--- src/rtl/ewb_pkg.sv ---
// Shared types and default sizing for the eviction write-buffer drain arbiter.
package ewb_pkg;

  localparam int LINE_W     = 256;
  localparam int OFFSET_W   = 5;
  localparam int BYPASS_MAX = 4;

  typedef logic [LINE_W-1:0] line_t;

  typedef enum logic [2:0] {
    IDLE,
    FWD,
    READ,
    ACCEPT,
    DRAIN
  } state_e;

endpackage

--- src/rtl/eviction_drain_arbiter.sv ---
// Arbitrates the L2 memory port between line reads, buffer forwarding, eviction
// acceptance and draining of the single-entry write buffer to physical memory.
module eviction_drain_arbiter #(
  parameter int LINE_W     = ewb_pkg::LINE_W,
  parameter int OFFSET_W   = ewb_pkg::OFFSET_W,
  parameter int BYPASS_MAX = ewb_pkg::BYPASS_MAX
) (
  input  logic              clk,
  input  logic              rst,
  input  logic              mem_read,
  input  logic              mem_write,
  input  logic [31:0]       mem_address,
  input  logic [LINE_W-1:0] mem_wdata,
  output logic [LINE_W-1:0] mem_rdata,
  output logic              mem_resp,
  input  logic              buf_valid,
  input  logic [31:0]       buf_address,
  input  logic [LINE_W-1:0] buf_wdata,
  output logic              buf_write,
  output logic [LINE_W-1:0] buf_wdata_in,
  output logic [31:0]       buf_address_in,
  output logic              complete_eviction,
  output logic              pmem_read,
  output logic              pmem_write,
  output logic [31:0]       pmem_address,
  output logic [LINE_W-1:0] pmem_wdata,
  input  logic [LINE_W-1:0] pmem_rdata,
  input  logic              pmem_resp
);
  import ewb_pkg::*;

  localparam int CNT_W = $clog2(BYPASS_MAX + 1);

  state_e           state;
  logic [CNT_W-1:0] bypass_cnt;
  logic [31:0]      pmem_addr_q;
  logic             pmem_read_q;
  logic             pmem_write_q;
  logic             buf_write_q;
  logic             fwd_resp_q;

  logic        hit;
  logic        drain_due;
  logic [31:0] mem_line;
  logic [31:0] buf_line;
  logic        unused_buf_offset;

  assign hit       = buf_valid && (mem_address[31:OFFSET_W] == buf_address[31:OFFSET_W]);
  assign drain_due = buf_valid && (bypass_cnt == CNT_W'(BYPASS_MAX));
  assign mem_line  = {mem_address[31:OFFSET_W], {OFFSET_W{1'b0}}};
  assign buf_line  = {buf_address[31:OFFSET_W], {OFFSET_W{1'b0}}};
  assign unused_buf_offset = ^buf_address[OFFSET_W-1:0];

  // NOTE: sequential state uses non-blocking assignments only, so every flop
  // samples pre-edge values regardless of statement order.
  always_ff @(posedge clk or posedge rst) begin
    if (rst) begin
      state        <= IDLE;
      bypass_cnt   <= '0;
      pmem_addr_q  <= '0;
      pmem_read_q  <= 1'b0;
      pmem_write_q <= 1'b0;
      buf_write_q  <= 1'b0;
      fwd_resp_q   <= 1'b0;
    end else begin
      buf_write_q <= 1'b0;
      fwd_resp_q  <= 1'b0;
      unique case (state)
        IDLE: begin
          if (mem_read && hit) begin
            state      <= FWD;
            fwd_resp_q <= 1'b1;
          end else if (drain_due) begin
            state        <= DRAIN;
            pmem_write_q <= 1'b1;
            pmem_addr_q  <= buf_line;
          end else if (mem_read) begin
            state       <= READ;
            pmem_read_q <= 1'b1;
            pmem_addr_q <= mem_line;
          end else if (mem_write && !buf_valid) begin
            state       <= ACCEPT;
            buf_write_q <= 1'b1;
          end else if (buf_valid) begin
            // A stalled eviction lands here: drain first, accept afterwards.
            state        <= DRAIN;
            pmem_write_q <= 1'b1;
            pmem_addr_q  <= buf_line;
          end
        end
        FWD, ACCEPT: state <= IDLE;
        READ: begin
          if (pmem_resp) begin
            state       <= IDLE;
            pmem_read_q <= 1'b0;
            pmem_addr_q <= '0;
            if (buf_valid && (bypass_cnt != CNT_W'(BYPASS_MAX)))
              bypass_cnt <= bypass_cnt + CNT_W'(1);
          end
        end
        DRAIN: begin
          if (pmem_resp) begin
            state        <= IDLE;
            pmem_write_q <= 1'b0;
            pmem_addr_q  <= '0;
            bypass_cnt   <= '0;
          end
        end
        default: state <= IDLE;
      endcase
    end
  end

  // Read completion is passed through the same cycle pmem answers.
  assign mem_resp          = fwd_resp_q | buf_write_q | (pmem_read_q & pmem_resp);
  assign mem_rdata         = fwd_resp_q                 ? buf_wdata  :
                             (pmem_read_q && pmem_resp) ? pmem_rdata : '0;
  assign complete_eviction = pmem_write_q & pmem_resp;
  assign buf_write         = buf_write_q;
  assign buf_wdata_in      = mem_wdata;
  assign buf_address_in    = mem_address;
  assign pmem_read         = pmem_read_q;
  assign pmem_write        = pmem_write_q;
  assign pmem_address      = pmem_addr_q;
  assign pmem_wdata        = pmem_write_q ? buf_wdata : '0;

  a_no_read_and_write: assert property (@(posedge clk) disable iff (rst)
    !(mem_read && mem_write));
  a_pmem_exclusive: assert property (@(posedge clk) disable iff (rst)
    !(pmem_read && pmem_write));

endmodule

--- config.mk ---
export PLATFORM = asap7
export DESIGN_NAME = eviction_drain_arbiter
export DESIGN_NICKNAME = d
export VERILOG_FILES = /design/src/rtl/ewb_pkg.sv /design/src/rtl/eviction_drain_arbiter.sv
export SDC_FILE = /design/constraint.sdc
export NUM_CORES = 1
export LEC_CHECK = 0
export BUFFER_PORTS_ARGS = -buffer_cell BUFx4_ASAP7_75t_R
export CORE_AREA = 1 1 56.7 56.9
export CORNER = TC
export CTS_BUF_LIST = BUFx4_ASAP7_75t_R BUFx8_ASAP7_75t_R
export DETAILED_ROUTE_END_ITERATION = 10
export DIE_AREA = 0 0 57.7 57.9
export HOLD_SLACK_MARGIN = 8.0
export PLACE_DENSITY = 0.3
export SLEW_MARGIN = 20
export SYNTH_ARGS = -nofsm -noshare
export SYNTH_HDL_FRONTEND = slang
export SYNTH_SLANG_ARGS = --single-unit
--- constraint.sdc ---
# times in ps, capacitances in fF
create_clock -name clk -period 380 [get_ports clk]
set_input_delay 19 -clock clk [delete_from_list [all_inputs] [get_ports clk]]
set_output_delay 19 -clock clk [all_outputs]
set_load 5 [all_outputs]
== After elaboration in Yosys (flattened, before gate mapping) ==
Index checks and enable logic that the tools add are counted.

* Register bits after elaboration: 42
* Output and inout bits: 837
* Bits of input ports: 838
* Word-level logic and storage cells: 86

* Mux-type cells: 38
* Add/sub/neg operators: 1
* Reduce and logical (&&, ||, !) cells: 18
* Bitwise logic cells: 4
* Eq/ne operators: 18

{| class="wikitable"
|+ Operators by type and width
! cell !! number
|-
| $mux 256 || 3
|-
| $mux 32 || 6
|-
| $pmux 32 s2 || 1
|-
| $eq 27x27->1 || 1
|-
| $mux 3 || 8
|-
| $mux 1 || 16
|-
| $ne 2x2->1 const B || 6
|-
| $ne 3x3->1 const B || 4
|-
| $pmux 3 s2 || 2
|-
| $reduce_and 5->1 || 2
|-
| $ne 4x4->1 const B || 2
|-
| $reduce_bool 2->1 || 4
|-
| $eq 3x3->1 const B || 2
|-
| $logic_and 1x1->1 || 6
|-
| $ne 6x6->1 const B || 1
|-
| $reduce_and 6->1 || 1
|-
| $pmux 1 s2 || 2
|-
| $reduce_and 4->1 || 1
|-
| $add 3x1->3 const B || 1
|-
| $eq 3x2->1 const B || 1
|-
| $logic_not 3->1 || 1
|-
| $and 1x1->1 || 2
|-
| $ne 2x1->1 const B || 1
|-
| $or 1x1->1 || 2
|-
| other kinds (3) || 3
|}

== Longest topological paths before layout ==
Gate-level depths: netlist (run 1).

* Depth in word-level cells: 7
* Depth in mapped cells: 9
* Gate-level depth less buffers: 6

== Least setup slack after synthesis (run 1) ==
OpenSTA, ideal clock, no wires.

* Path type: register to register
* From: register state[1]
* To: register pmem_addr_q[11], in the netlist pmem_address[11]
* Path slack: 78.4 ps
* Required time: 361.3 ps
* Period minus slack after synthesis: 301.6 ps
* Arrival time: 282.9 ps
* Cell stages (with the launch flop): 9
* Path through: DFFASRHQNx1 -> NAND3x1 -> OR3x1 -> AND3x1 -> BUFx3 -> AND2x2 -> BUFx2 -> AND2x2 -> AO21x2

* Longest elaborated chain between the ends: 4
* Elaborated cells between the ends (all ways): 11
* Classes of those cells: 6 x eq/ne; 1 x mux; 4 x reduce/logical

{| class="wikitable"
|+ RTL lines
! element !! line !! RTL
|-
| start, declared || eviction_drain_arbiter.sv:34 || <nowiki>state_e state;</nowiki>
|-
| start signal, assigned || eviction_drain_arbiter.sv:58 || <nowiki>state <= IDLE;</nowiki>
|-
| start signal, assigned || eviction_drain_arbiter.sv:71 || <nowiki>state <= FWD;</nowiki>
|-
| start signal, assigned || eviction_drain_arbiter.sv:74 || <nowiki>state <= DRAIN;</nowiki>
|-
| $eq 3x3->1 / $eq 3x2->1 (equally long branches) || eviction_drain_arbiter.sv:68 || <nowiki>unique case (state)</nowiki>
|-
| $reduce_or 2->1 (no line) || -- ||
|-
| $ne 2x1->1 (no line) / $reduce_bool 2->1 (equally long branches) || -- ||
|-
| $reduce_and 5->1 (no line) || -- ||
|-
| end signal, assigned || eviction_drain_arbiter.sv:76 || <nowiki>pmem_addr_q <= buf_line;</nowiki>
|-
| end signal, assigned || eviction_drain_arbiter.sv:80 || <nowiki>pmem_addr_q <= mem_line;</nowiki>
|-
| end signal, assigned || eviction_drain_arbiter.sv:88 || <nowiki>pmem_addr_q <= buf_line;</nowiki>
|-
| end, declared || eviction_drain_arbiter.sv:36 || <nowiki>logic [31:0] pmem_addr_q;</nowiki>
|}

Parallel ways exist; a longest one is shown, timed or not.
A chain may end at the register's enable or synchronous reset.

== Worst setup path after layout (run 1) ==
* From: register fwd_resp_q
* To: output port mem_rdata[180]

* Longest elaborated chain between the ends: 1

{| class="wikitable"
|+ RTL lines
! element !! line !! RTL
|-
| start, declared || eviction_drain_arbiter.sv:40 || <nowiki>logic fwd_resp_q;</nowiki>
|-
| start signal, assigned || eviction_drain_arbiter.sv:64 || <nowiki>fwd_resp_q <= 1'b0;</nowiki>
|-
| start signal, assigned || eviction_drain_arbiter.sv:67 || <nowiki>fwd_resp_q <= 1'b0;</nowiki>
|-
| start signal, assigned || eviction_drain_arbiter.sv:72 || <nowiki>fwd_resp_q <= 1'b1;</nowiki>
|-
| $mux 256 || eviction_drain_arbiter.sv:116 || <nowiki>assign mem_rdata = fwd_resp_q ? buf_wdata :</nowiki>
|-
| end, declared || eviction_drain_arbiter.sv:14 || <nowiki>output logic [LINE_W-1:0] mem_rdata,</nowiki>
|}

Every way passes these cells.

==> flow_metrics.py, run 1 <==
metrics = {
    "worst_setup_path": {
        "worstPathCellList": "AND3x2 -> BUFx6f -> BUFx6f -> BUFx12f -> AO22x1 -> BUFx4",
        "cp_data_required_time_ps": 361,
        "r2r-start": "state[2]",
        "r2r.worst_path.cells": 6,
        "r2r-end": "pmem_address[11]",
        "cp-end-kind": "output pin",
        "max_stage_delay_ps": 75,
        "worst-path-max-fanout": 36,
        "reg2reg_slack_ps": 60,
        "path_buf_inv": 4,
        "worstPathArrival_ps": 341,
        "start_kind": "flip-flop",
        "critPathKind": "reg -> out",
        "critPathTopFamily": "buffers and inverters",
        "slowest_stage": "DFFASRHQNx1",
        "cp_common_cell": "BUFx6f",
    },
    "clock_network": {
        "postCtsSetupBuffers": 0,
        "cts_buffer_depth": 2,
        "insertion_delay_ps": 51,
        "numCtsBuffers": 5,
        "clk_pin_slew_worst_paths_ps": 18,
        "ctsHtreeMaxLevel": 2,
        "clock-sinks": 37,
        "clockRootBuffer": "BUFx8",
        "cts_tree": "built",
    },
    "grt": {
        "overflow": 0,
        "grt_start_max_net_pins": 64,
        "first_global_vias": 16700,
        "grtUsageTotal_pct": 8.48,
        "grt_first_pass_wirelength_um": 28300,
    },
    "yosys": {
        "syn_area_per_cell_um2": 0.102,
        "yosysUniqueCellTypes": 33,
        "synthSimpleGateAreaFrac_pct": 26.5,
        "async_flop_share_pct": 100,
        "ys_seq_elements": 37,
        "synth_area_leaders": "AO22x1 (27%), BUFx2 (22%), AND2x2 (20%)",
        "ys_seq_area_share_pct": 10.6,
        "synth_xor_area_share_pct": 1.69,
        "synthCells": 1297,
        "synthFlopType": "DFFASRHQNx1",
        "synth_comb_area_leader": "compound AO/OA/AOI/OAI gates",
        "synth_compound_area_share_pct": 36.0,
        "yosysTopAreaCellShare_pct": 26.8,
        "syn_area_um2": 133,
        "yosys.area.top_type": "AO22x1",
        "synth_fa_ha_area_share_pct": 0.0990,
        "yosysWarnings": 1,
    },
    "detailed_routing": {
        "drt_iter0_markers": 207,
        "wl_per_cell_um": 9.05,
        "wl_m4_um": 6540,
        "drt-m2-wl_um": 7410,
        "drt_wl_total_um": 24900,
        "ant_nets": 0,
        "wl_m3_um": 7050,
        "drc": 0,
        "vias": 19200,
        "via_per_inst": 6.98,
        "firstDrtPassIters": 4,
    },
    "timing": {
        "worstMarginPinSlew_ps": 177,
        "drv_slew": 0,
        "finalCritPeriodShare_pct": 94.8,
        "finClkSkew_ps": 3.14,
        "hold_viol": 0,
        "rsz0062_at_grt": "true",
        "max_clock_freq_mhz": 2780,
        "min_period_ps": 360,
        "setup_viol": 0,
        "relSlewSlack_pct": 44.8,
    },
    "floorplanning": {
        "core.rowCount": 206,
        "core_area_um2": 3100,
        "pin_count": 1675,
        "start_util_pct": 4.28,
        "dieWidth_um": 57.7,
        "die-height_um": 57.9,
        "die_area_um2": 3340,
    },
    "layout": {
        "area_growth_pct": 85.6,
        "n_antenna_cell": 0,
        "layout_commonest_cell": "BUFx4",
        "drive_gt1_share_pct": 72.7,
        "final_nets": 2965,
        "postLayoutCellArea_um2": 246,
        "final_cell_mix": "BUFx4 (1142), AND2x2 (301), AO22x1 (266), INVx1 (60), AO21x1 (53)",
    },
    "pwr": {
        "ir_drop_mv": 2.48,
        "finalPower_mw": 2.87,
        "p_leak_nw": 236,
        "powerDensity_nw_per_um2": 11700,
    },
    "worst_hold_path": {
        "min-delay-start": "mem_read",
        "hold-path-cell-count": 3,
        "holdCritPathClass": "in -> reg",
        "hold_end": "buf_write",
    },
    "placed_design": {
        "dpl.hpwl_um": 23200,
        "io_buffers": 1142,
        "dpl-instance-area_um2": 244,
        "place_congestion": 0.699,
    },
    "status": {
        "status": "finished, final reports clean",
    },
    "flow_run": {
        "maxCapViolations": 0,
    },
}
[cell usage after synthesis (2+ instances only)]
cell           n
OR3x1          6
OAI22x1       37
XOR2x2         6
OR5x1         27
DFFASRHQNx1   37
INVx2          7
OR4x1          9
NAND2x1        3
AO22x1       271
OR2x2          2
AND4x1         8
BUFx2        399
AO222x2        2
AND5x1         3
AO21x1        53
NOR2x1        20
AO21x2        10
INVx1         62
AND2x2       301
BUFx3          7
XNOR2x2        8
AND3x1         8
[worst max path at each step]
stage	startpoint	endpoint	slack, ps	cells past startpoint
2_1_floorplan	state[1]	pmem_address[11]	78	8
3_3_place_gp	pmem_read	mem_rdata[91]	55	7
3_5_place_dp	pmem_read	mem_rdata[91]	57	7
4_1_cts	pmem_read	mem_rdata[183]	6	7
5_1_grt	fwd_resp_q	mem_rdata[25]	-0.2	6
6_report	fwd_resp_q	mem_rdata[180]	20	6
[worst register-to-register path, stage by stage (launching register included)]
cell and delay (ps):
DFFASRHQNx1 88, NAND3x1 39, OR3x1 22, AND3x1 31, AND2x2 63, AND2x2 39, AO21x2 20
[through the flow]
step	setup TNS, ps	worst slack, ps	cells	utilization [%]	hold WS, ps
global route	-0.243	-0.243	2748	7.94	12.4
floorplan	0	78.4	1337	-	22.9
detailed placement	0	57.0	2739	7.89	38.1
finish	0	19.8	2748	7.94	14.4
CTS	0	5.65	2748	7.93	10.7
global placement	0	55.0	2739	7.89	38.1
[per-layer routing]
metal | GRT usage, % | share of wire [%] | vias up
M1 | - | - | 5867
M4 | 12.3 | 26 | 942
M6 | 2.81 | 3.6 | 38
M5 | 5.66 | 12 | 270
M2 | 13.7 | 30 | 9918
M7 | 0.00164 | 0.036 | -
M3 | 10.4 | 28 | 2159
[sequential cells by signal (all words and copies together), names as in the netlist]
| name | cells |
|---|---|
| bypass_cnt | 3 |
| buf_write | 1 |
| pmem_address | 27 |
| state | 3 |
| fwd_resp_q | 1 |
| pmem_write | 1 |
| pmem_read | 1 |
[cell type report]
class | instances | area (um2)
fill | 11700 | 2850
timing repair buffer | 1191 | 122
multi-input combinational | 781 | 85.3
tap | 620 | 18.1
sequential | 37 | 14.0
inverter | 69 | 3.22
tie | 42 | 1.84
clock buffer | 5 | 0.875
clock inverter | 3 | 0.204
[where the power goes]
| group | internal [mW] | switching, mW | total (mW) |
|---|---|---|---|
| combinational | 1.12 | 1.46 | 2.59 |
| sequential | 0.151 | 0.0421 | 0.193 |
| clock | 0.0476 | 0.0473 | 0.0949 |
| total | 1.32 | 1.55 | 2.87 |
[cells by family (layout without fill, tap and decap cells)]
family,count (synthesis),after routing
buffers and inverters,477,1268
and+or+nand+nor,388,388
AOI/OAI and AO/OA,378,378
DFF,37,37
xor gates and xnor gates,14,14
other,2,42
adders and majority gates,1,1
[repair_timing]
item | CTS | global route
gates resized for setup | 2 | 12
pin swaps | 0 | 2
setup endpoints to repair | 3 | 41
hold buffers | 1 | 0
hold endpoints to repair | 1 | 0
cloned | 0 | 0
Power figures use the tool's default switching activity.
==> inputs of run 2 (changes only) <==
- clock period: 380 -> 430 ps (I/O delays scaled with it)
==> run 2 against run 1 <==
  * Clock power down 5.3%
  * Combinational power is 12% lower
  * Largest cell class unchanged
  * Cell count fell by 0.51%
  * Clock skew down 1.1 ps
  * Sequential power decreased by 11%
  * Largest power group unchanged
  * Via count is 1.5% higher
  * Critical endpoint is now mem_rdata[199]
==> flow_metrics.py, run 2 (same netlist as run 1, synthesis figures left out) <==
metrics = {
    "status": {
        "status": "finished, final reports clean",
    },
    "worst_setup_path": {
        "worstPathArrival_ps": 389,
        "cp-end-kind": "output pin",
        "worst-path-max-fanout": 52,
        "path_buf_inv": 3,
        "worstPathCellList": "AND3x1 -> BUFx10 -> BUFx24 -> AO22x1 -> BUFx4",
        "reg2reg_slack_ps": 107,
        "cp_data_required_time_ps": 409,
        "critPathTopFamily": "buffers and inverters",
        "critPathKind": "reg -> out",
        "slowest_stage": "DFFASRHQNx1",
        "max_stage_delay_ps": 74,
        "start_kind": "flip-flop",
    },
    "clock_network": {
        "cts_buffer_depth": 2,
        "postCtsSetupBuffers": 0,
        "clock-sinks": 37,
        "cts_tree": "built",
        "ctsHtreeMaxLevel": 2,
        "numCtsBuffers": 5,
        "clockRootBuffer": "BUFx8",
        "insertion_delay_ps": 50,
        "clk_pin_slew_worst_paths_ps": 15,
    },
    "timing": {
        "relSlewSlack_pct": 27.7,
        "drv_slew": 0,
        "finalCritPeriodShare_pct": 95.6,
        "final.setup.tns_ps": 0,
        "hold_viol": 0,
        "rsz0062_at_grt": "false",
        "finClkSkew_ps": 2.09,
        "min_period_ps": 411,
        "worstMarginPinSlew_ps": 232,
        "setup_viol": 0,
        "max_clock_freq_mhz": 2430,
    },
    "pwr": {
        "switching_power_mw": 1.37,
        "p_seq_share_pct": 6.7,
        "finalPower_mw": 2.54,
        "powerDensity_nw_per_um2": 10400,
        "p_int_mw": 1.17,
        "p_clk_share_pct": 3.5,
        "swShare_pct": 53.8,
        "ir_drop_mv": 3.24,
        "p_leak_nw": 233,
        "p_comb_share_pct": 89.7,
    },
    "placed_design": {
        "place_congestion": 0.715,
        "io_buffers": 1142,
        "dpl.hpwl_um": 23100,
    },
    "detailed_routing": {
        "wl_m3_um": 6960,
        "firstDrtPassIters": 4,
        "wl_m4_um": 6030,
        "drt_wl_total_um": 24900,
        "drt_iter0_markers": 220,
        "via_per_inst": 7.13,
        "drc": 0,
        "ant_nets": 0,
        "vias": 19500,
        "wl_per_cell_um": 9.11,
        "drt-m2-wl_um": 8100,
    },
    "layout": {
        "fill_cells": 11700,
        "postLayoutCoreUtil_pct": 7.90,
        "final_nets": 2952,
        "n_antenna_cell": 0,
        "final_cell_mix": "BUFx4 (1143), AND2x2 (301), AO22x1 (271), INVx1 (60), AO21x1 (53)",
        "layout_commonest_cell": "BUFx4",
        "area_growth_pct": 84.6,
        "largest_reg_flops": 27,
        "drive_gt1_share_pct": 72.2,
    },
    "floorplanning": {
        "pin_count": 1675,
        "dieWidth_um": 57.7,
        "die_area_um2": 3340,
        "core.rowCount": 206,
        "core_area_um2": 3100,
        "die-height_um": 57.9,
        "start_util_pct": 4.28,
    },
    "grt": {
        "overflow": 0,
        "first_global_vias": 16600,
        "grt_start_max_net_pins": 70,
        "grt_first_pass_wirelength_um": 28400,
        "grtUsageTotal_pct": 8.49,
    },
    "flow_run": {
        "maxCapViolations": 0,
    },
    "worst_hold_path": {
        "holdCritPathClass": "in -> reg",
    },
}
run 2: cell types whose count changed in the layout (fill, tap and decap cells not counted), moves of 2 or more:
| cell | previous run | this run |
|---|---|---|
| BUFx12f | 4 | 0 |
| AO22x2 | 5 | 0 |
| BUFx10 | 1 | 3 |
| AO22x1 | 266 | 271 |
| BUFx3 | 28 | 18 |
| INVx3 | 2 | 0 |
run 2: per-stage QoR:
stage                     worst slack, ps  area, um2  std cells  hold WS, ps
final                                19.1        245       2734         17.8
after global routing                 5.18        245       2734         16.0
after CTS                            39.0        244       2733         13.5
after detailed placement             88.6        243       2725         43.1
after global placement               86.4        243       2725         43.1
after floorplan                       128        134       1337         25.4
run 2: repair_timing:
| item | 4_1_cts | 5_1_grt |
|---|---|---|
| hold endpoints to repair | 1 | 0 |
| gates resized for setup | 0 | 0 |
| hold buffers | 1 | 0 |
run 2: area by class of cell:
cell class | instances | area [um2] | area share, %
multi-input cells | 781 | 85.2 | 34.8
tie cells | 42 | 1.84 | 0.751
inverters | 69 | 3.21 | 1.31
clock buffers | 7 | 1.15 | 0.471
flip-flops and latches | 37 | 14.0 | 5.73
well taps | 620 | 18.1 | 7.39
repair buffers | 1178 | 121 | 49.5
run 2: worst paths after layout:
check | from | end | cells after the start
max | fwd_resp_q | mem_rdata[199] | 5
min | mem_read | buf_write | 3
max reg2reg | state[0] | pmem_address[19] | 6
min reg2reg | pmem_address[7] | pmem_address[7] | 2
max in group asynchronous | rst | pmem_address[16] | 3
min in group asynchronous | rst | pmem_address[22] | 2
run 2: worst min-delay path: stages:
cell and delay, ps:
BUFx4 24, INVx1 13, AND4x1 21
run 2: power groups by stage:
stage | sequential, mW | combinational (mW) | clock [mW]
2_1_floorplan | 0.164 | 1.38 | 0
3_3_place_gp | 0.173 | 2.31 | 0
3_5_place_dp | 0.173 | 2.30 | 0
4_1_cts | 0.171 | 2.31 | 0.0923
5_1_grt | 0.174 | 2.37 | 0.0951
6_report | 0.171 | 2.28 | 0.0899
run 2: layer usage:
layer	vias to the layer above	share of wire, %	global-route usage (%)
M5	238	12	5.91
M1	5840	-	-
M2	10100	33	15.0
M4	974	24	11.1
M3	2281	28	10.3
M6	32	2.9	2.44
M7	-	0.032	0.00164
==> inputs of run 3 (changes only) <==
- CORE_AREA: 1 1 56.7 56.9 -> 1 1 56.2 56.4
- DIE_AREA: 0 0 57.7 57.9 -> 0 0 57.2 57.4
- clock period: 430 -> 330 ps (I/O delays scaled with it)
==> run 3 against run 2 <==
  * The run now ends with negative setup slack unresolved
  * Critical path depth is 2 higher
  * Register-to-register slack got worse by 84 ps
  * Worst hold slack lost 1.1 ps
  * Sequential power rose by 30%
  * Count of clock-buffer cells in the layout stayed put
  * Final area rose by 9.1%
  * Total power is 48% higher
  * Via count is 2.5% higher
  * Non-clock buffer count is 74 higher
  * Setup slack lost 26 ps
==> flow_metrics.py, run 3 (same netlist as run 1, synthesis figures left out) <==
metrics = {
    "pwr": {
        "p_clk_share_pct": 3.3,
        "ir_drop_mv": 3.51,
        "powerDensity_nw_per_um2": 14100,
        "p_int_mw": 1.80,
        "swShare_pct": 52.1,
        "switching_power_mw": 1.96,
        "p_seq_share_pct": 5.9,
        "p_leak_nw": 286,
        "p_comb_share_pct": 90.8,
    },
    "grt": {
        "overflow": 0,
        "grt_start_max_net_pins": 78,
        "grt_first_pass_wirelength_um": 28200,
        "grtUsageTotal_pct": 8.64,
        "first_global_vias": 16800,
    },
    "layout": {
        "postLayoutCoreUtil_pct": 8.79,
        "fin_cells": 2804,
        "drive_gt1_share_pct": 78.7,
        "postLayoutCellArea_um2": 267,
        "final_cell_mix": "BUFx4 (1005), AND2x2 (287), AO22x1 (151), BUFx6f (136), AO22x2 (120)",
        "layout_commonest_cell": "BUFx4",
        "largest_reg_flops": 27,
        "n_antenna_cell": 0,
        "fill_cells": 11600,
        "final_nets": 3027,
        "area_growth_pct": 101,
    },
    "clock_network": {
        "cts_buffer_depth": 2,
        "clockRootBuffer": "BUFx8",
        "cts_tree": "built",
        "numCtsBuffers": 5,
        "insertion_delay_ps": 52,
        "ctsHtreeMaxLevel": 2,
        "clk_pin_slew_worst_paths_ps": 16,
        "clock-sinks": 37,
    },
    "detailed_routing": {
        "vias": 20000,
        "drc": 0,
        "ant_nets": 0,
        "drt_iter0_markers": 235,
        "via_per_inst": 7.12,
        "firstDrtPassIters": 5,
        "wl_per_cell_um": 9.10,
        "drt_wl_total_um": 25500,
    },
    "placed_design": {
        "io_buffers": 1142,
        "dpl-instance-area_um2": 244,
        "place_congestion": 0.726,
        "placedCellCount": 2730,
        "dpl.hpwl_um": 22900,
    },
    "floorplanning": {
        "start_util_pct": 4.36,
        "core.rowCount": 204,
        "core_area_um2": 3040,
        "dieWidth_um": 57.2,
        "die-height_um": 57.4,
        "pin_count": 1675,
        "die_area_um2": 3280,
    },
    "worst_setup_path": {
        "start_kind": "flip-flop",
        "max_stage_delay_ps": 71,
        "worstPathArrival_ps": 320,
        "worst-path-max-fanout": 8,
        "critPathKind": "reg -> out",
        "cp_data_required_time_ps": 314,
        "cp_common_cell": "BUFx12f",
        "worstPathCellList": "AND3x4 -> BUFx12f -> BUFx12f -> BUFx12f -> BUFx12f -> AO22x2 -> BUFx6f",
        "cp-end-kind": "output pin",
        "slowest_stage": "DFFASRHQNx1",
    },
    "worst_hold_path": {
        "holdCritPathClass": "in -> reg",
    },
    "timing": {
        "max_clock_freq_mhz": 2970,
        "min_period_ps": 337,
        "hold_viol": 0,
        "drv_slew": 0,
        "setup_viol": 39,
        "fin_ws_ps": -6.82,
        "worstMarginPinSlew_ps": 164,
        "relSlewSlack_pct": 48.7,
        "finClkSkew_ps": 2.57,
        "rsz0062_at_grt": "true",
        "finalCritPeriodShare_pct": 102,
    },
    "flow_run": {
        "maxCapViolations": 0,
    },
    "status": {
        "failed_checks": "negative setup slack",
        "status": "finished, violations left",
    },
}
## run 3: cell types whose count changed in the layout (fill, tap and decap cells not counted), sizes merged
cell / delta
INV: +2
BUF: +74
## run 3: through the flow
step / total power [mW] / TNS [ps] / hold WS (ps) / setup WS (ps)
global route: 3.92 / -4243 / 15.1 / -26.1
detailed placement: 3.31 / 0 / 33.1 / 19.5
CTS: 3.55 / -2810 / 10.9 / -28.7
floorplan: 2.01 / 0 / 20.4 / 28.4
global placement: 3.32 / 0 / 33.1 / 18.8
finish: 3.77 / -70.5 / 16.7 / -6.82
## run 3: routing by layer
| layer | vias to the layer above | track usage [%] | wire length [um] |
|---|---|---|---|
| M7 | - | 0.00838 | 9 |
| M6 | 48 | 3.46 | 1070 |
| M5 | 352 | 5.83 | 3030 |
| M4 | 1007 | 10.4 | 5560 |
| M3 | 2312 | 12.1 | 8330 |
| M2 | 10300 | 13.7 | 7510 |
| M1 | 5991 | - | - |
## run 3: power groups by stage
stage,Clock [mW],Combinational [mW],Sequential (mW)
6_report,0.125,3.42,0.222
5_1_grt,0.133,3.56,0.226
4_1_cts,0.127,3.20,0.222
3_5_place_dp,0,3.09,0.224
3_3_place_gp,0,3.10,0.225
2_1_floorplan,0,1.79,0.214
## run 3: cell type report
| type | count | area, um2 | share of cell area [%] |
|---|---|---|---|
| repair inverters | 1 | 0.0875 | 0.0328 |
| well taps | 614 | 17.9 | 6.71 |
| flip-flops and latches | 37 | 14.0 | 5.26 |
| clock inverters | 1 | 0.0583 | 0.0219 |
| multi-input cells | 781 | 87.9 | 32.9 |
| repair buffers | 1252 | 141 | 52.7 |
| tie cells | 42 | 1.84 | 0.689 |
| clock buffers | 7 | 1.22 | 0.459 |
| inverters | 69 | 3.27 | 1.22 |
## run 3: timing repair
action,in CTS,in global routing
gates cloned,4,31
setup buffers,3,24
resized for setup,172,349
endpoints found under the setup margin,287,364
endpoints found under the hold margin,1,6
pin swaps,5,49
hold buffers,3,1
## run 3: worst paths after layout
path | start | endpoint | slack, ps | cells after the start
min in group asynchronous | rst | pmem_address[25] | 19 | 4
max in group asynchronous | rst | state[0] | 257 | 4
max | fwd_resp_q | mem_rdata[152] | -7 | 7
max reg2reg | state[1] | pmem_address[11] | 23 | 6
min reg2reg | pmem_address[5] | pmem_address[5] | 77 | 2
min | buf_valid | state[2] | 17 | 3
## run 3: worst max-delay path: cells and delay by family (launching register included)
family	cells	cell delay (ps)
and+or+nand+nor	1	35
buffers and inverters	5	110
DFF	1	71
AOI/OAI and AO/OA	1	32
